<file path="src/rtl/pipe_pkg.sv">
// Shared definitions for the pipe_feed front end: FSM states, header bit
// positions and operand widths.
package pipe_pkg;

  localparam int unsigned OPW  = 8;   // A/B operand and stream byte width
  localparam int unsigned ACCW = 16;  // C operand / accumulator width

  localparam int unsigned HDR_AFMT_BIT    = 0;
  localparam int unsigned HDR_BFMT_BIT    = 1;
  localparam int unsigned HDR_SAVE_BIT    = 2;
  localparam int unsigned HDR_USE_ACC_BIT = 3;

  typedef enum logic [2:0] {
    HDR,
    LDA,
    LDB,
    LDC_LO,
    LDC_HI,
    FIRE,
    RD_LO,
    RD_HI
  } state_e;

  // States in which a frame is partly loaded and the idle timer runs
  function automatic logic is_loading(state_e s);
    return (s == LDA) || (s == LDB) || (s == LDC_LO) || (s == LDC_HI);
  endfunction

endpackage

</file>
<file path="src/rtl/pipe_feed_timeout.sv">
// Idle counter for pipe_feed: counts ticks since the last accepted byte and
// flags expiry on the tick that brings the count up to IDLE_TIMEOUT.
// IDLE_TIMEOUT = 0 disables expiry entirely.
module pipe_feed_timeout #(
  parameter int unsigned IDLE_TIMEOUT = 15
) (
  input  logic clk,
  input  logic rst_n,
  input  logic clear,
  input  logic tick,
  output logic expired
);

  localparam int unsigned CW  = (IDLE_TIMEOUT > 1) ? $clog2(IDLE_TIMEOUT) : 1;
  localparam int unsigned LIM = (IDLE_TIMEOUT == 0) ? 0 : IDLE_TIMEOUT - 1;
  localparam logic [CW-1:0] LIMIT = LIM[CW-1:0];
  localparam logic ENABLED = (IDLE_TIMEOUT != 0);

  logic [CW-1:0] cnt_q, cnt_d;

  // Expiry fires on the tick that would make the count equal IDLE_TIMEOUT
  assign expired = ENABLED && tick && (cnt_q == LIMIT);

  // Next count: clear on accepted byte or expiry, otherwise advance on tick
  always_comb begin
    cnt_d = cnt_q;
    if (clear || expired) begin
      cnt_d = '0;
    end else if (tick && ENABLED) begin
      cnt_d = cnt_q + 1'b1;
    end
  end

  // Counter register
  always_ff @(posedge clk or negedge rst_n) begin
    if (!rst_n) begin
      cnt_q <= '0;
    end else begin
      cnt_q <= cnt_d;
    end
  end

endmodule

</file>
<file path="src/rtl/pipe_feed.sv">
// pipe_feed: byte-stream front end for the FP8 MAC chain (pipe0..pipe3).
// Assembles header/A/B[/C] into operand registers, fires one op cycle,
// captures the chain result into a 16-bit accumulator.
// Optional readback of the accumulator after each op: PIPE_FEED_READBACK_EN.
module pipe_feed
  import pipe_pkg::*;
#(
  parameter int unsigned IDLE_TIMEOUT = 15
) (
  input  logic             clk,
  input  logic             rst_n,
  input  logic             ena,
  input  logic             in_valid,
  input  logic [OPW-1:0]   in_data,
  output logic             in_ready,
  output logic [OPW-1:0]   pipe_a,
  output logic [OPW-1:0]   pipe_b,
  output logic [ACCW-1:0]  pipe_c,
  output logic             pipe_afmt,
  output logic             pipe_bfmt,
  output logic             pipe_save,
  output logic             op_valid,
  input  logic [ACCW-1:0]  res,
  input  logic             res_save,
  output logic             out_valid,
  output logic [OPW-1:0]   out_data
);

  state_e            state_q, state_d;
  logic              afmt_q, afmt_d;
  logic              bfmt_q, bfmt_d;
  logic              save_q, save_d;
  logic              use_acc_q, use_acc_d;
  logic [OPW-1:0]    a_q, a_d;
  logic [OPW-1:0]    b_q, b_d;
  logic [ACCW-1:0]   c_q, c_d;
  logic [ACCW-1:0]   acc_q, acc_d;

  logic accept;
  logic tick;
  logic expired;

  assign in_ready = (state_q == HDR) || is_loading(state_q);
  assign accept   = ena && in_valid && in_ready;
  assign tick     = ena && !in_valid && is_loading(state_q);

  pipe_feed_timeout #(
    .IDLE_TIMEOUT(IDLE_TIMEOUT)
  ) u_timeout (
    .clk     (clk),
    .rst_n   (rst_n),
    .clear   (accept),
    .tick    (tick),
    .expired (expired)
  );

  assign op_valid  = (state_q == FIRE);
  assign pipe_a    = a_q;
  assign pipe_b    = b_q;
  assign pipe_c    = use_acc_q ? acc_q : c_q;
  assign pipe_afmt = afmt_q;
  assign pipe_bfmt = bfmt_q;
  assign pipe_save = save_q;

`ifdef PIPE_FEED_READBACK_EN
  assign out_valid = (state_q == RD_LO) || (state_q == RD_HI);
  assign out_data  = (state_q == RD_LO) ? acc_q[OPW-1:0] :
                     (state_q == RD_HI) ? acc_q[ACCW-1:OPW] : '0;
`else
  assign out_valid = 1'b0;
  assign out_data  = '0;
`endif

  // Next-state and register-load logic; nothing moves while ena is low
  always_comb begin
    state_d   = state_q;
    afmt_d    = afmt_q;
    bfmt_d    = bfmt_q;
    save_d    = save_q;
    use_acc_d = use_acc_q;
    a_d       = a_q;
    b_d       = b_q;
    c_d       = c_q;
    acc_d     = acc_q;
    if (ena) begin
      case (state_q)
        HDR: if (accept) begin
          afmt_d    = in_data[HDR_AFMT_BIT];
          bfmt_d    = in_data[HDR_BFMT_BIT];
          save_d    = in_data[HDR_SAVE_BIT];
          use_acc_d = in_data[HDR_USE_ACC_BIT];
          state_d   = LDA;
        end
        LDA: if (accept) begin
          a_d     = in_data;
          state_d = LDB;
        end
        LDB: if (accept) begin
          b_d     = in_data;
          state_d = use_acc_q ? FIRE : LDC_LO;
        end
        LDC_LO: if (accept) begin
          c_d[OPW-1:0] = in_data;
          state_d      = LDC_HI;
        end
        LDC_HI: if (accept) begin
          c_d[ACCW-1:OPW] = in_data;
          state_d         = FIRE;
        end
        FIRE: begin
          if (res_save) begin
            acc_d = res;
          end
`ifdef PIPE_FEED_READBACK_EN
          state_d = RD_LO;
`else
          state_d = HDR;
`endif
        end
        RD_LO:   state_d = RD_HI;
        RD_HI:   state_d = HDR;
        default: state_d = HDR;
      endcase
      // expired implies no byte this cycle, so it never races an accept
      if (expired) begin
        state_d = HDR;
      end
    end
  end

  // State, operand and accumulator registers
  always_ff @(posedge clk or negedge rst_n) begin
    if (!rst_n) begin
      state_q   <= HDR;
      afmt_q    <= 1'b0;
      bfmt_q    <= 1'b0;
      save_q    <= 1'b0;
      use_acc_q <= 1'b0;
      a_q       <= '0;
      b_q       <= '0;
      c_q       <= '0;
      acc_q     <= '0;
    end else begin
      state_q   <= state_d;
      afmt_q    <= afmt_d;
      bfmt_q    <= bfmt_d;
      save_q    <= save_d;
      use_acc_q <= use_acc_d;
      a_q       <= a_d;
      b_q       <= b_d;
      c_q       <= c_d;
      acc_q     <= acc_d;
    end
  end

endmodule

</file>
<file path="config.mk">
export PLATFORM = ihp-sg13g2
export DESIGN_NAME = pipe_feed
export DESIGN_NICKNAME = d
export VERILOG_FILES = /design/src/rtl/pipe_pkg.sv /design/src/rtl/pipe_feed_timeout.sv /design/src/rtl/pipe_feed.sv
export SDC_FILE = /design/constraint.sdc
export NUM_CORES = 1
export LEC_CHECK = 0
export BUFFER_PORTS_ARGS = -buffer_cell sg13g2_buf_1
export CAP_MARGIN = 20
export CORE_MARGIN = 20
export CORE_UTILIZATION = 53
export CTS_CLUSTER_DIAMETER = 60
export CTS_CLUSTER_SIZE = 5
export DETAILED_ROUTE_END_ITERATION = 6
export PLACE_DENSITY = 0.77
export REMOVE_ABC_BUFFERS = 1
export SLEW_MARGIN = 20
export SYNTH_ARGS = -nofsm -noshare
export SYNTH_HDL_FRONTEND = slang
export SYNTH_HIERARCHICAL = 1
export SYNTH_SLANG_ARGS = --single-unit
</file>
<file path="constraint.sdc">
create_clock -name clk -period 1.5 [get_ports clk]
set_input_delay 0.15 -clock clk [delete_from_list [all_inputs] [get_ports clk]]
set_output_delay 0.15 -clock clk [all_outputs]
set_load 0.02 [all_outputs]
</file>
Word level (Yosys, flattened, before mapping)
Index checks and enable logic that the tools add are counted.
{"block": "totals", "reg_bits": 59, "out_inout_bits": 46, "wordCells": 57}
{"block": "classes", "add_sub_neg": 1, "n_eq_ne": 13, "mux": 11, "reduce_logical": 21}
{"cell": "two-way mux 3 bit", "n": 7}
{"cell": "one-hot mux 3 bit (7 select lines)", "n": 1}
{"cell": "AND reduction 3 bit", "n": 6}
{"cell": "two-way mux 16 bit", "n": 1}
{"cell": "!= test 3 x 1 -> 1 bit (second input constant)", "n": 5}
{"cell": "== test 3 bit (second input constant)", "n": 4}
{"cell": "two-way mux 4 bit", "n": 2}
{"cell": "== test 3 x 2 -> 1 bit (second input constant)", "n": 2}
{"cell": "AND reduction 6 bit", "n": 1}
{"cell": "logical AND 1 bit", "n": 5}
{"cell": "logical OR 1 bit", "n": 5}
{"cell": "adder 4 x 1 -> 4 bit (second input constant)", "n": 1}
{"cell": "== test 4 bit (second input constant)", "n": 1}
{"cell": "== test 3 x 1 -> 1 bit (second input constant)", "n": 1}
{"cell": "logical NOT 3 bit", "n": 1}
{"cell": "nonzero test 2 bit", "n": 1}
{"cell": "OR reduction 2 bit", "n": 1}
{"cell": "logical NOT 1 bit", "n": 1}

Logic depth before layout (Yosys ltp)
Gate-level depths: netlist of run 1.
{"block": "depth", "depth_word": 9, "depth_mapped": 9, "ltp_nobuf": 8}

By module
Netlist of run 1, hierarchy kept.
{"mod": "pipe_feed", "n_inst": 1, "cells_each": 173, "area_each_um2": 4476.1, "seq_area_each_um2": 2694.4}
{"mod": "pipe_feed_timeout", "n_inst": 1, "cells_each": 24, "area_each_um2": 377.4, "seq_area_each_um2": 196.0}

Worst setup path after synthesis of run 1
No wires, ideal clock.
{"block": "synth_path", "kind": "register to register", "start": "reg state_q[2]", "end": "reg state_q[1]", "setup_ns": 0.127, "arrival_ns": 1.192, "setup_slack_ns": 0.181, "stages_incl_launch_ff": 9, "path_buffers": 1, "synth_period_minus_slack_ns": 1.319, "cell_sequence": "dfrbpq_1 > buf_1 > xor2_1 > nor3_1 > inv_1 > nor3_1 > nor3_1 > o21ai_1 > nand3_1"}
{"block": "synth_between", "elab_chain_len": 8, "elab_cells_between_ends": 24, "classes_between": "eq/ne: 12; mux: 2; reduce/logical: 10"}
{"element": "from (decl)", "line_no": "pipe_feed.sv:29", "text": "state_e state_q, state_d;"}
{"element": "from (signal assigned)", "line_no": "pipe_feed.sv:144", "text": "state_q <= state_d;"}
{"element": "== test 3 x 1 -> 1 bit or == test 3 x 2 -> 1 bit (tied branches)", "line_no": "pipe_pkg.sv:26", "text": "return (s == LDA) || (s == LDB) || (s == LDC_LO) || (s == LDC_HI);"}
{"element": "logical OR 1 bit (2 in a row)", "line_no": "pipe_pkg.sv:26"}
{"element": "logical OR 1 bit *", "line_no": "pipe_pkg.sv:26"}
{"element": "logical AND 1 bit *", "line_no": "pipe_feed.sv:45", "text": "assign tick = ena && !in_valid && is_loading(state_q);"}
{"element": "named net tick", "line_no": "pipe_feed.sv:40", "text": "logic tick;"}
{"element": "logical AND 1 bit *", "line_no": "pipe_feed_timeout.sv:22", "text": "assign expired = ENABLED && tick && (cnt_q == LIMIT);"}
{"element": "named net expired", "line_no": "pipe_feed.sv:41", "text": "logic expired;"}
{"element": "!= test 3 x 1 -> 1 bit (no source line)"}
{"element": "AND reduction 6 bit (no source line)"}
Mark *: on every way through the listed nets, which the timed path passes. The rest lies on a longest branch.
A chain may end at the register's enable or synchronous reset.

Worst setup path in the final report of run 1
{"block": "layout_path", "start": "reg state_q[1]", "end": "reg state_q[1]"}
The elaborated chain is that of the path after synthesis.

==> summary.txt, run 1 <==
Run status
  • Status: complete, but fails checks
  • Failing checks: fanout limit

Logic synthesis
  • Top cell type's share of synthesized area: roughly three fifths
  • Post-Syn Area: between 0.004 and 0.005 sq mm
  • Seq/Total Area, Yosys: approximately three fifths
  • Ys Warns: 4
  • Count of cell types in the netlist: 27
  • Top post-synthesis cells by count: 69 x mux2_1, 59 x dfrbpq_1, 11 x buf_1, 6 x o21ai_1
  • Most common cell in the synthesized netlist: mux2_1
  • Post-synthesis register bit count: 59
  • Area contributors post-synth: dfrbpq_1 60%, mux2_1 26%, buf_1 1.6%
  • Syn_area_per_cell: around 25 sq um
  • Top cell type by total area after synthesis: dfrbpq_1
  • Prevailing post-synth register cell: dfrbpq_1
  • Post-Synthesis Cells: about 200

Timing
  • Max Clock Freq: roughly 760 MHz
  • Final setup viols: 0
  • Setup TNS: 0 ns
  • Fin crit period: between 1 and 1.5 ns
  • Period utilisation layout: roughly 88%
  • Slew HR: roughly 88%
  • Max-fanout violation count: 1
  • RSZ-0062 raised after global routing: false
  • Final hold viol count: 0
  • Skew final: ~0.004 ns
  • Max Transition Viols Final: 0
  • Slew @ Worst Pin: 0.3100 ns

Floorplanning
  • Die extent in y: 135.7 microns
  • Tapcell count: 0
  • Die ar.: 0.01841 sq mm
  • Rows: 24
  • Num ports: 75
  • Die extent in x: between 100 and 150 microns
  • Core area: 0.008666 sq mm
  • Initial Util: 56.01%

Pwr
  • Power Internal: around 4.7 mW
  • Gate power share: about a quarter
  • PwrDens: 1047 mW/mm^2
  • Final Total Pwr: 6.205 mW
  • Clock Power Share: 20.2%
  • Net Switching: between 1.5 and 2 mW
  • LEAKAGE: between 200 and 250 nW
  • Sequential group share of total power: 53.6%
  • Max IR drop VDD: about 5.5 mV
  • Switching share of power: ~25%

Place
  • HPWL after DPL: 6.737 mm
  • Placed Area: between 0.005 and 0.006 sq mm
  • Placed cell count: 275
  • GP Congestion: between 0.5 and 0.6
  • # port buffers: 65

Worst setup path
  • R2r worst-path depth: 8
  • Crit path arrival time: 1.51 ns
  • Crit. End Element: register
  • Worst R2R Start: state_q[1]
  • Largest fanout on the critical path: 6
  • Crit path to: state_q[1]
  • R2R Setup Slk: ~0.19 ns
  • Crit path from: state_q[1]
  • Crit path kind: register to register
  • CP Launch Type: register
  • R2R Path End: state_q[1]
  • Worst EP required: about 1.7 ns

Layout
  • Final core utilization: approximately 70%
  • Final net count: 331
  • Layout area overhead: 22.06%
  • Final instance area: between 0.005 and 0.006 sq mm
  • Layout cell share with drive strength beyond 1: approximately 8.9%
  • Fill cells: between 300 and 400
  • Area occupied by multi-input gates: 0.001724 sq mm
  • Number of antenna diodes: 0
  • FF/Latch Area: 0.002890 sq mm
  • Non-Filler Instances: about 310

Routing
  • Vias per cell: between 5 and 6
  • DR top layer: Metal4
  • Initial DRT Pass Iterations: 4
  • Routed length per instance: approximately 29 microns
  • Via Count: roughly 1,800
  • DRC errors left: 0
  • Wl on Metal2: between 4 and 5 mm
  • ANT nets after route: 0
  • Initial drt markers: 60
  • WL final: around 8.8 mm
  • Wire length on Metal4: approximately 110 microns
  • DR WL Metal3: about 4.0 mm

CTS
  • Clock root cell: buf_4
  • Worst skew pair latency: about 0.33 ns
  • Clock slew at reported path FFs: roughly 0.03 ns
  • TritonCTS buffer count: 17
  • Maximum clock path buffer count: 2
  • CTS tree: built
  • Clk sink count: 59
  • H-tree levels: 4

Job
  • Max-Cap Viols: 0

GRT
  • Number of global-route vias before repair: approximately 1,900
  • Global route overflow: 0
  • Initial antenna violation count: 0
  • First-pass GRT wire length: around 13 mm
  • Largest net degree at the start of global routing: 17
  • GRT Overall Usage: 6.879%

Worst hold path
  • Worst hold path type: input pin to register
==> final cells by class <==
cell class / count / area share, %
Timing Repair Buffer: 95 / 13.48
Sequential cell: 59 / 48.79
Clock inverter: 5 / 0.4594
Multi-Input combinational cell: 115 / 29.10
Clock buffer: 17 / 6.616
Inverter: 5 / 0.4594
Tie cell: 9 / 1.103
==> through the flow <==
| stage | hold slack (ns) | setup slack [ns] |
|---|---|---|
| 5_1_grt | 0.0006699 | 0.1020 |
| 4_1_cts | 0.001283 | 0.1922 |
| 3_5_place_dp | 0.3081 | 0.2211 |
| 6_report | 0.01428 | 0.1874 |
| 2_1_floorplan | 0.2470 | 0.2008 |
| 3_3_place_gp | 0.3065 | 0.2469 |
==> cells by family after synthesis <==
| logic type | after synthesis | synth area share (%) |
|---|---|---|
| multiplexers | 69 | 25.79 |
| flip-flops | 59 | 59.55 |
| AND/OR/NAND/NOR | 33 | 7.103 |
| buffers and inverters | 22 | 4.785 |
| AO/OA/AOI/OAI | 12 | 2.318 |
| XOR/XNOR | 1 | 0.2991 |
| other | 1 | 0.1495 |
==> critical path: stages, from the launching register on <==
cell and delay, ns:
dfrbpq_1 0.24, nor2_1 0.12, xor2_1 0.09, nor3_1 0.13, inv_1 0.07, nor3_1 0.24
nor3_1 0.12, o21ai_1 0.10, nand3_1 0.08
==> worst min path at each step <==
| stage | endpoint | depth (start not counted) | startpoint | slack, ns |
|---|---|---|---|---|
| after global placement | pipe_b[3] | 1 | pipe_b[3] | 0.31 |
| final | acc_q[8] | 2 | res[8] | 0.01 |
| after detailed placement | pipe_b[1] | 1 | pipe_b[1] | 0.31 |
| after floorplan | acc_q[0] | 0 | rst_n | 0.25 |
| after global routing | acc_q[8] | 2 | res[8] | 0.0007 |
| after CTS | acc_q[4] | 2 | res[4] | 0.001 |
==> timing repair <==
item                       4_1_cts  5_1_grt
setup endpoints to repair        0        0
gates resized for setup          0        0
hold buffers                     2        6
setup buffers                    0        0
hold endpoints to repair         2        6
==> power groups by stage <==
stage,sequential (mW),clock (mW),combinational [mW]
3_5_place_dp,3.35,0,1.62
2_1_floorplan,3.46,0,0.909
4_1_cts,3.33,1.27,1.64
3_3_place_gp,3.34,0,1.60
5_1_grt,3.38,1.34,1.75
6_report,3.33,1.25,1.63
==> flip-flops by register name (all words and copies together) (netlist names) <==
signal,count
use_acc_q,1
pipe_a,8
pipe_bfmt,1
state_q,3
acc_q,16
pipe_afmt,1
c_q,16
u_timeout/cnt_q,4
pipe_save,1
pipe_b,8
==> cell usage in the layout (no fill, tap or decap), drive strengths merged <==
cell type,synthesis,routed
and3,1,1
o21ai,6,6
dfrbpq,59,59
and4,2,2
inv,5,10
xor2,1,1
buf,17,104
mux2,69,69
tielo,1,9
nand2,2,2
and2,1,1
nor2b,3,3
nand4,2,2
nand2b,1,1
a21oi,5,5
dlygate4sd3,0,8
nand3,5,5
a21o,1,1
nor4,1,1
nor2,4,4
nand3b,3,3
nor3,8,8
==> per-layer routing <==
metal / GRT usage (%) / vias to the layer above
Metal4: 0 / 0
Metal1: - / 948
Metal5: 0 / -
Metal3: 11.17 / 25
Metal2: 17.03 / 823
Note: power is estimated with default switching activity, not from simulation.
==> run 2, diff against run 1 <==
- REMOVE_ABC_BUFFERS: 1 -> default
==> run 2 against run 1 <==
  * Sequential power about the same
  * Via count down 1.2%
  * Count of clock-buffer cells in the layout unchanged
  * Global-route usage up 0.12 points
  * The run still ends with fanout limit unresolved
  * Critical endpoint is now pipe_c[0]
  * First-iteration DRC count up 92%
  * Sequential cell count unchanged
  * Combinational power down 2%
  * Clock skew down 0.0011 ns
  * Register-to-register slack about the same
  * Cell count unchanged
==> summary.txt, run 2 (synthesized netlist as in run 1, its figures left out) <==
Floorplanning
  • Die extent in x: 135.7 microns (unchanged)
  • Core area: 0.008666 sq mm (unchanged)
  • Initial Util: 56.01% (unchanged)
  • Die extent in y: 135.7 microns (unchanged)
  • Tapcell count: 0 (unchanged)
  • Rows: 24 (unchanged)
  • Die ar.: 0.01841 sq mm (unchanged)
  • Num ports: 75 (unchanged)

Layout
  • Final net count: 331 (unchanged)
  • Layout area overhead: 20.93%
  • Commonest non-fill, non-tap cell in the layout: buf_1
  • Non-Filler Instances: 305 (unchanged)
  • Most frequent cells in the layout: 85 x buf_1, 69 x mux2_1, 59 x dfrbpq_1, 16 x buf_8, 10 x inv_1
  • Largest registers: acc_q (16), c_q (16)
  • Layout cell share with drive strength beyond 1: 8.525% (-0.33 points)
  • Final core utilization: 67.73% (-0.63 points)
  • Number of antenna diodes: 0 (unchanged)

Timing
  • WHS: 0.01606 ns (+0.001780 ns)
  • Setup TNS: 0 ns (unchanged)
  • Period utilisation layout: 89.50% (+2.0 points)
  • Max Transition Viols Final: 0 (unchanged)
  • Slew @ Worst Pin: 0.2894 ns (-0.02059 ns)
  • RSZ-0062 raised after global routing: false
  • Slew HR: 88.46% (+0.82 points)
  • Max Clock Freq: 744.8 MHz (-2.2%)
  • Skew final: 0.002839 ns (-0.001066 ns)
  • Fin crit period: 1.343 ns (+0.02993 ns)
  • Final hold viol count: 0 (unchanged)
  • Final setup viols: 0 (unchanged)
  • Max-fanout violation count: 1 (unchanged)

GRT
  • First-pass GRT wire length: 13.49 mm (+1.1%)
  • Largest net degree at the start of global routing: 17 (unchanged)
  • Global route overflow: 0 (unchanged)
  • Initial antenna violation count: 0 (unchanged)
  • Number of global-route vias before repair: 1,959 (+1.6%)
  • GRT Overall Usage: 7.003% (+0.12 points)

Place
  • HPWL after DPL: 7.008 mm (+4.0%)
  • # port buffers: 65 (unchanged)
  • GP Congestion: 0.5444 (+2.0%)
  • Placed cell count: 278 (+1.1%)

Worst setup path
  • CP Launch Type: register
  • Crit. End Element: output pin
  • Crit path arrival time: 1.19 ns (-0.32 ns)
  • Most frequent CP cell: buf_1
  • CP max stage delay: 0.31 ns (+0.07 ns)
  • R2r worst-path depth: 5 (-3)
  • Top Family by Delay on Critical Path: buffers and inverters
  • CP max stage cell: dfrbpq_1
  • R2R Path End: acc_q[14]
  • Worst R2R Start: state_q[0]
  • Crit path cell chain: buf_1 > mux2_1 > buf_1
  • Crit path kind: register to output pin
  • R2R Setup Slk: 0.20 ns (about the same)
  • WP buf/inv: 2 (+1)
  • Worst EP required: 1.35 ns (-0.35 ns)
  • Largest fanout on the critical path: 8 (+2)

CTS
  • H-tree levels: 4 (unchanged)
  • TritonCTS buffer count: 17 (unchanged)
  • Setup repair bufs after CTS: 0 (unchanged)
  • Clock root cell: buf_4
  • Clk sink count: 59 (unchanged)
  • Clock slew at reported path FFs: 0.03 ns (about the same)
  • CTS tree: built
  • Maximum clock path buffer count: 2 (unchanged)
  • Worst skew pair latency: 0.32 ns (about the same)

Routing
  • Via Count: 1,774 (-1.2%)
  • Initial drt markers: 115 (+92%)
  • ANT nets after route: 0 (unchanged)
  • Initial DRT Pass Iterations: 4 (unchanged)
  • DRC errors left: 0 (unchanged)
  • Routed length per instance: 29.14 microns (+0.55%)
  • Vias per cell: 5.816 (-1.2%)
  • WL final: 8.889 mm (+0.55%)

Run status
  • Failing checks: fanout limit
  • Status: complete, but fails checks

Pwr
  • PwrDens: 1051 mW/mm^2 (+0.35%)
  • LEAKAGE: 218.3 nW (+1.2%)
  • Max IR drop VDD: 7.555 mV (+37%)
  • Final Total Pwr: 6.169 mW (-0.57%)

Worst hold path
  • Worst Hold Launch: res[7]
  • Worst hold path type: input pin to register
  • Hold path endpoint: acc_q[7]
  • Hold path cells: 2 (unchanged)

Job
  • Max-Cap Viols: 0 (unchanged)
-- run 2: cell count changes in the layout (fill, tap and decap cells not counted) --
| cell | previous run | this run |
|---|---|---|
| buf_1 | 81 | 85 |
| buf_2 | 3 | 5 |
| buf_4 | 3 | 1 |
| buf_8 | 17 | 16 |
| dlygate4sd3_1 | 8 | 5 |
-- run 2: cell type report --
class                      count  area [sq um]
sequential                    59          2890
fill                         378          2796
multi-input combinational    115          1724
timing repair buffer          95         743.9
clock buffer                  17         391.9
tie                            9         65.32
clock inverter                 5         27.22
inverter                       5         27.22
-- run 2: worst max-delay path by stage --
| stage | end | from | cells after the start |
|---|---|---|---|
| 6_report | pipe_c[0] | use_acc_q | 3 |
| 5_1_grt | pipe_c[6] | use_acc_q | 3 |
| 4_1_cts | pipe_c[0] | use_acc_q | 3 |
| 3_5_place_dp | acc_q[7] | state_q[0] | 5 |
| 3_3_place_gp | acc_q[12] | state_q[0] | 5 |
| 2_1_floorplan | state_q[1] | state_q[2] | 8 |
-- run 2: worst reg2reg max path: stages, from the launching register on --
cell	delay, ns
dfrbpq_1	0.22
buf_1	0.14
nor2b_2	0.15
and4_1	0.31
buf_2	0.18
mux2_1	0.18
-- run 2: timing repair --
item                                   in CTS  in global routing
gates resized for setup                     0                  0
hold buffers                                0                  5
endpoints found under the hold margin       0                  5
-- run 2: where the power goes --
group / switching [mW] / internal (mW)
logic: 0.798 / 0.792
clock network: 0.447 / 0.811
registers: 0.264 / 3.06
-- run 2: through the flow --
step / area (sq um) / setup slack, ns
3_5_place_dp: 5369 / 0.2229
2_1_floorplan: 4912 / 0.1805
5_1_grt: 5870 / 0.07696
3_3_place_gp: 5369 / 0.2646
6_report: 5870 / 0.1574
4_1_cts: 5788 / 0.1403
-- run 2: metal layers --
layer | wire, microns | vias to the layer above | global-route usage, % | part of all wire [%]
Metal4 | 99 | 0 | 0 | 1.1
Metal1 | - | 946 | - | -
Metal2 | 4732 | 809 | 17.18 | 53
Metal3 | 4056 | 19 | 11.49 | 46
Metal5 | 0 | - | 0 | 0
==> run 3, diff against run 2 <==
- CORE_MARGIN: 20 -> 30
- CORE_UTILIZATION: 53 -> 54
- CTS_BUF_LIST: default -> sg13g2_buf_8
- GPL_TIMING_DRIVEN: default -> 0
- PLACE_DENSITY: 0.77 -> 0.79
==> run 3 against run 2 <==
  * The flow still finishes with violations (fanout limit)
  * Worst setup slack worse by 0.055 ns
  * Global-route usage is 1.1 points lower
  * Sequential share of layout area is 0.76 points lower
  * Clock power hardly changed
  * Power is 3.2% higher
  * Non-clock buffer count is 3 higher
  * Critical path depth is 5 higher
  * Highest routed layer unchanged
==> summary.txt, run 3 (synthesized netlist as in run 1, its figures left out) <==
Timing
  • Fin crit period: 1.397 ns (+0.05451 ns)
  • Setup TNS: 0 ns (unchanged)
  • Slew @ Worst Pin: 0.5377 ns (+0.2483 ns)
  • Slew HR: 78.56% (-9.9 points)
  • Max-fanout violation count: 1 (unchanged)
  • RSZ-0062 raised after global routing: false
  • Period utilisation layout: 93.14% (+3.6 points)
  • Final hold viol count: 0 (unchanged)
  • Max Transition Viols Final: 0 (unchanged)
  • Skew final: 0.003202 ns (+0.0003636 ns)
  • Final setup viols: 0 (unchanged)
  • Max Clock Freq: 715.8 MHz (-3.9%)
  • WHS: 0.1157 ns (+0.09962 ns)

Routing
  • ANT nets after route: 0 (unchanged)
  • DRC errors left: 0 (unchanged)
  • Routed length per instance: 32.56 microns (+12%)
  • Initial DRT Pass Iterations: 4 (unchanged)
  • Vias per cell: 5.834 (+0.31%)
  • Wire length on Metal4: 74 microns (-25%)
  • WL final: 10.03 mm (+13%)
  • Via Count: 1,797 (+1.3%)
  • DR WL Metal3: 4.638 mm (+14%)
  • Initial drt markers: 65 (-43%)
  • Wl on Metal2: 5.314 mm (+12%)

Layout
  • Final net count: 334 (+0.91%)
  • Largest registers: acc_q (16), c_q (16)
  • Layout cell share with drive strength beyond 1: 11.04% (+2.5 points)
  • Fill cells: 414 (+9.5%)
  • Final instance area: 0.005962 sq mm (+1.6%)
  • Area occupied by multi-input gates: 0.001738 sq mm (+0.84%)
  • Non-Filler Instances: 308 (+0.98%)
  • Commonest non-fill, non-tap cell in the layout: buf_1
  • Layout area overhead: 22.84%
  • FF/Latch Area: 0.002890 sq mm (unchanged)
  • Most frequent cells in the layout: 87 x buf_1, 69 x mux2_1, 59 x dfrbpq_1, 19 x buf_8, 10 x inv_1
  • Number of antenna diodes: 0 (unchanged)

Pwr
  • Gate power share: 28.1% (+2.3 points)
  • Sequential group share of total power: 51.7% (-2.1 points)
  • Max IR drop VDD: 16.14 mV (+110%)
  • Power Internal: 4.789 mW (+2.8%)
  • PwrDens: 1067 mW/mm^2 (+1.5%)
  • LEAKAGE: 226.9 nW (+4.0%)
  • Final Total Pwr: 6.363 mW (+3.2%)
  • Clock Power Share: 20.2% (-0.2 points)
  • Net Switching: 1.574 mW (+4.4%)
  • Switching share of power: 24.74% (+0.29 points)

Floorplanning
  • Initial Util: 54.31% (-1.7 points)
  • Rows: 25 (+4.2%)
  • Die extent in y: 154.8 microns (+14%)
  • Core area: 0.008936 sq mm (+3.1%)
  • Tapcell count: 0 (unchanged)
  • Die extent in x: 154.8 microns (+14%)
  • Num ports: 75 (unchanged)
  • Die ar.: 0.02396 sq mm (+30%)

Job
  • Max-Cap Viols: 0 (unchanged)

GRT
  • Initial antenna violation count: 0 (unchanged)
  • Global route overflow: 0 (unchanged)
  • GRT Overall Usage: 5.890% (-1.1 points)
  • Number of global-route vias before repair: 1,958 (-0.051%)
  • First-pass GRT wire length: 14.70 mm (+9.0%)
  • Largest net degree at the start of global routing: 17 (unchanged)

Worst hold path
  • Worst hold path type: input pin to register

Worst setup path
  • Largest fanout on the critical path: 8 (unchanged)
  • Crit. End Element: register
  • Worst EP required: 1.60 ns (+0.25 ns)
  • CP Launch Type: register
  • Crit path arrival time: 1.50 ns (+0.31 ns)
  • Crit path kind: register to register

CTS
  • Clock root cell: buf_8
  • Worst skew pair latency: 0.22 ns (-0.10 ns)
  • H-tree levels: 4 (unchanged)
  • Clock slew at reported path FFs: 0.03 ns (about the same)
  • Clk sink count: 59 (unchanged)
  • CTS tree: built
  • TritonCTS buffer count: 17 (unchanged)
  • Maximum clock path buffer count: 2 (unchanged)

Place
  • # port buffers: 65 (unchanged)
  • Placed cell count: 285 (+2.5%)
  • HPWL after DPL: 7.519 mm (+7.3%)
  • GP Congestion: 0.5450 (+0.11%)
  • Placed Area: 0.005492 sq mm (+2.3%)

Run status
  • Status: complete, but fails checks
  • Failing checks: fanout limit
[run 3: cell count changes in the layout (fill, tap and decap cells not counted), sizes merged]
| cell | previous run | this run |
|---|---|---|
| buf | 107 | 115 |
| dlygate4sd3 | 5 | 0 |
[run 3: routing by layer]
layer	track usage (%)	part of all wire, %	vias up
Metal4	0	0.74	0
Metal1	-	-	954
Metal3	9.533	46	18
Metal5	0	0	-
Metal2	14.55	53	825
[run 3: worst max-delay path, cell delays in order (launching register included)]
cell and delay [ns]:
dfrbpq_1 0.18, buf_8 0.07, buf_2 0.11, nor2b_2 0.14, and4_1 0.17, buf_4 0.14
buf_8 0.10, buf_2 0.16, mux2_1 0.20
[run 3: path summary, 6_finish.rpt]
| kind | start | to | slack, ns | cells past startpoint |
|---|---|---|---|---|
| min in group asynchronous | rst_n | pipe_a[3] | 0.28 | 2 |
| max in group asynchronous | rst_n | u_timeout/cnt_q[2] | 0.88 | 3 |
| max | state_q[0] | acc_q[10] | 0.10 | 8 |
| max reg2reg | state_q[0] | acc_q[10] | 0.10 | 8 |
| min | res[15] | acc_q[15] | 0.12 | 2 |
| min reg2reg | pipe_save | pipe_save | 0.31 | 1 |
[run 3: repair_timing]
action                                  4_1_cts  5_1_grt
hold buffers                                  0        0
pin swaps                                     0        1
endpoints found under the setup margin       19       27
setup buffers                                 0        1
gates resized for setup                       6        3
[run 3: power groups by stage]
stage,logic (mW),registers [mW],clock network (mW)
after floorplan,1.09,3.39,0
after global placement,1.72,3.29,0
after detailed placement,1.79,3.30,0
after CTS,1.80,3.29,1.29
after global routing,1.94,3.34,1.37
final,1.79,3.29,1.28
[run 3: layout make-up]
type	instances	share of cell area, %
Clock inverter	5	0.4565
Inverter	5	0.4565
Tie cell	9	1.096
Buffer	17	3.439
Multi-Input combinational cell	115	29.15
Sequential cell	59	48.48
Timing Repair Buffer	81	10.19
Clock buffer	17	6.725
[run 3: through the flow]
stage / setup slack [ns] / utilization [%]
global route: 0.01213 / 66.72
global placement: -0.2736 / 60.24
finish: 0.1029 / 66.72
CTS: 0.01399 / 66.54
floorplan: 0.1805 / -
detailed placement: -0.1601 / 61.46
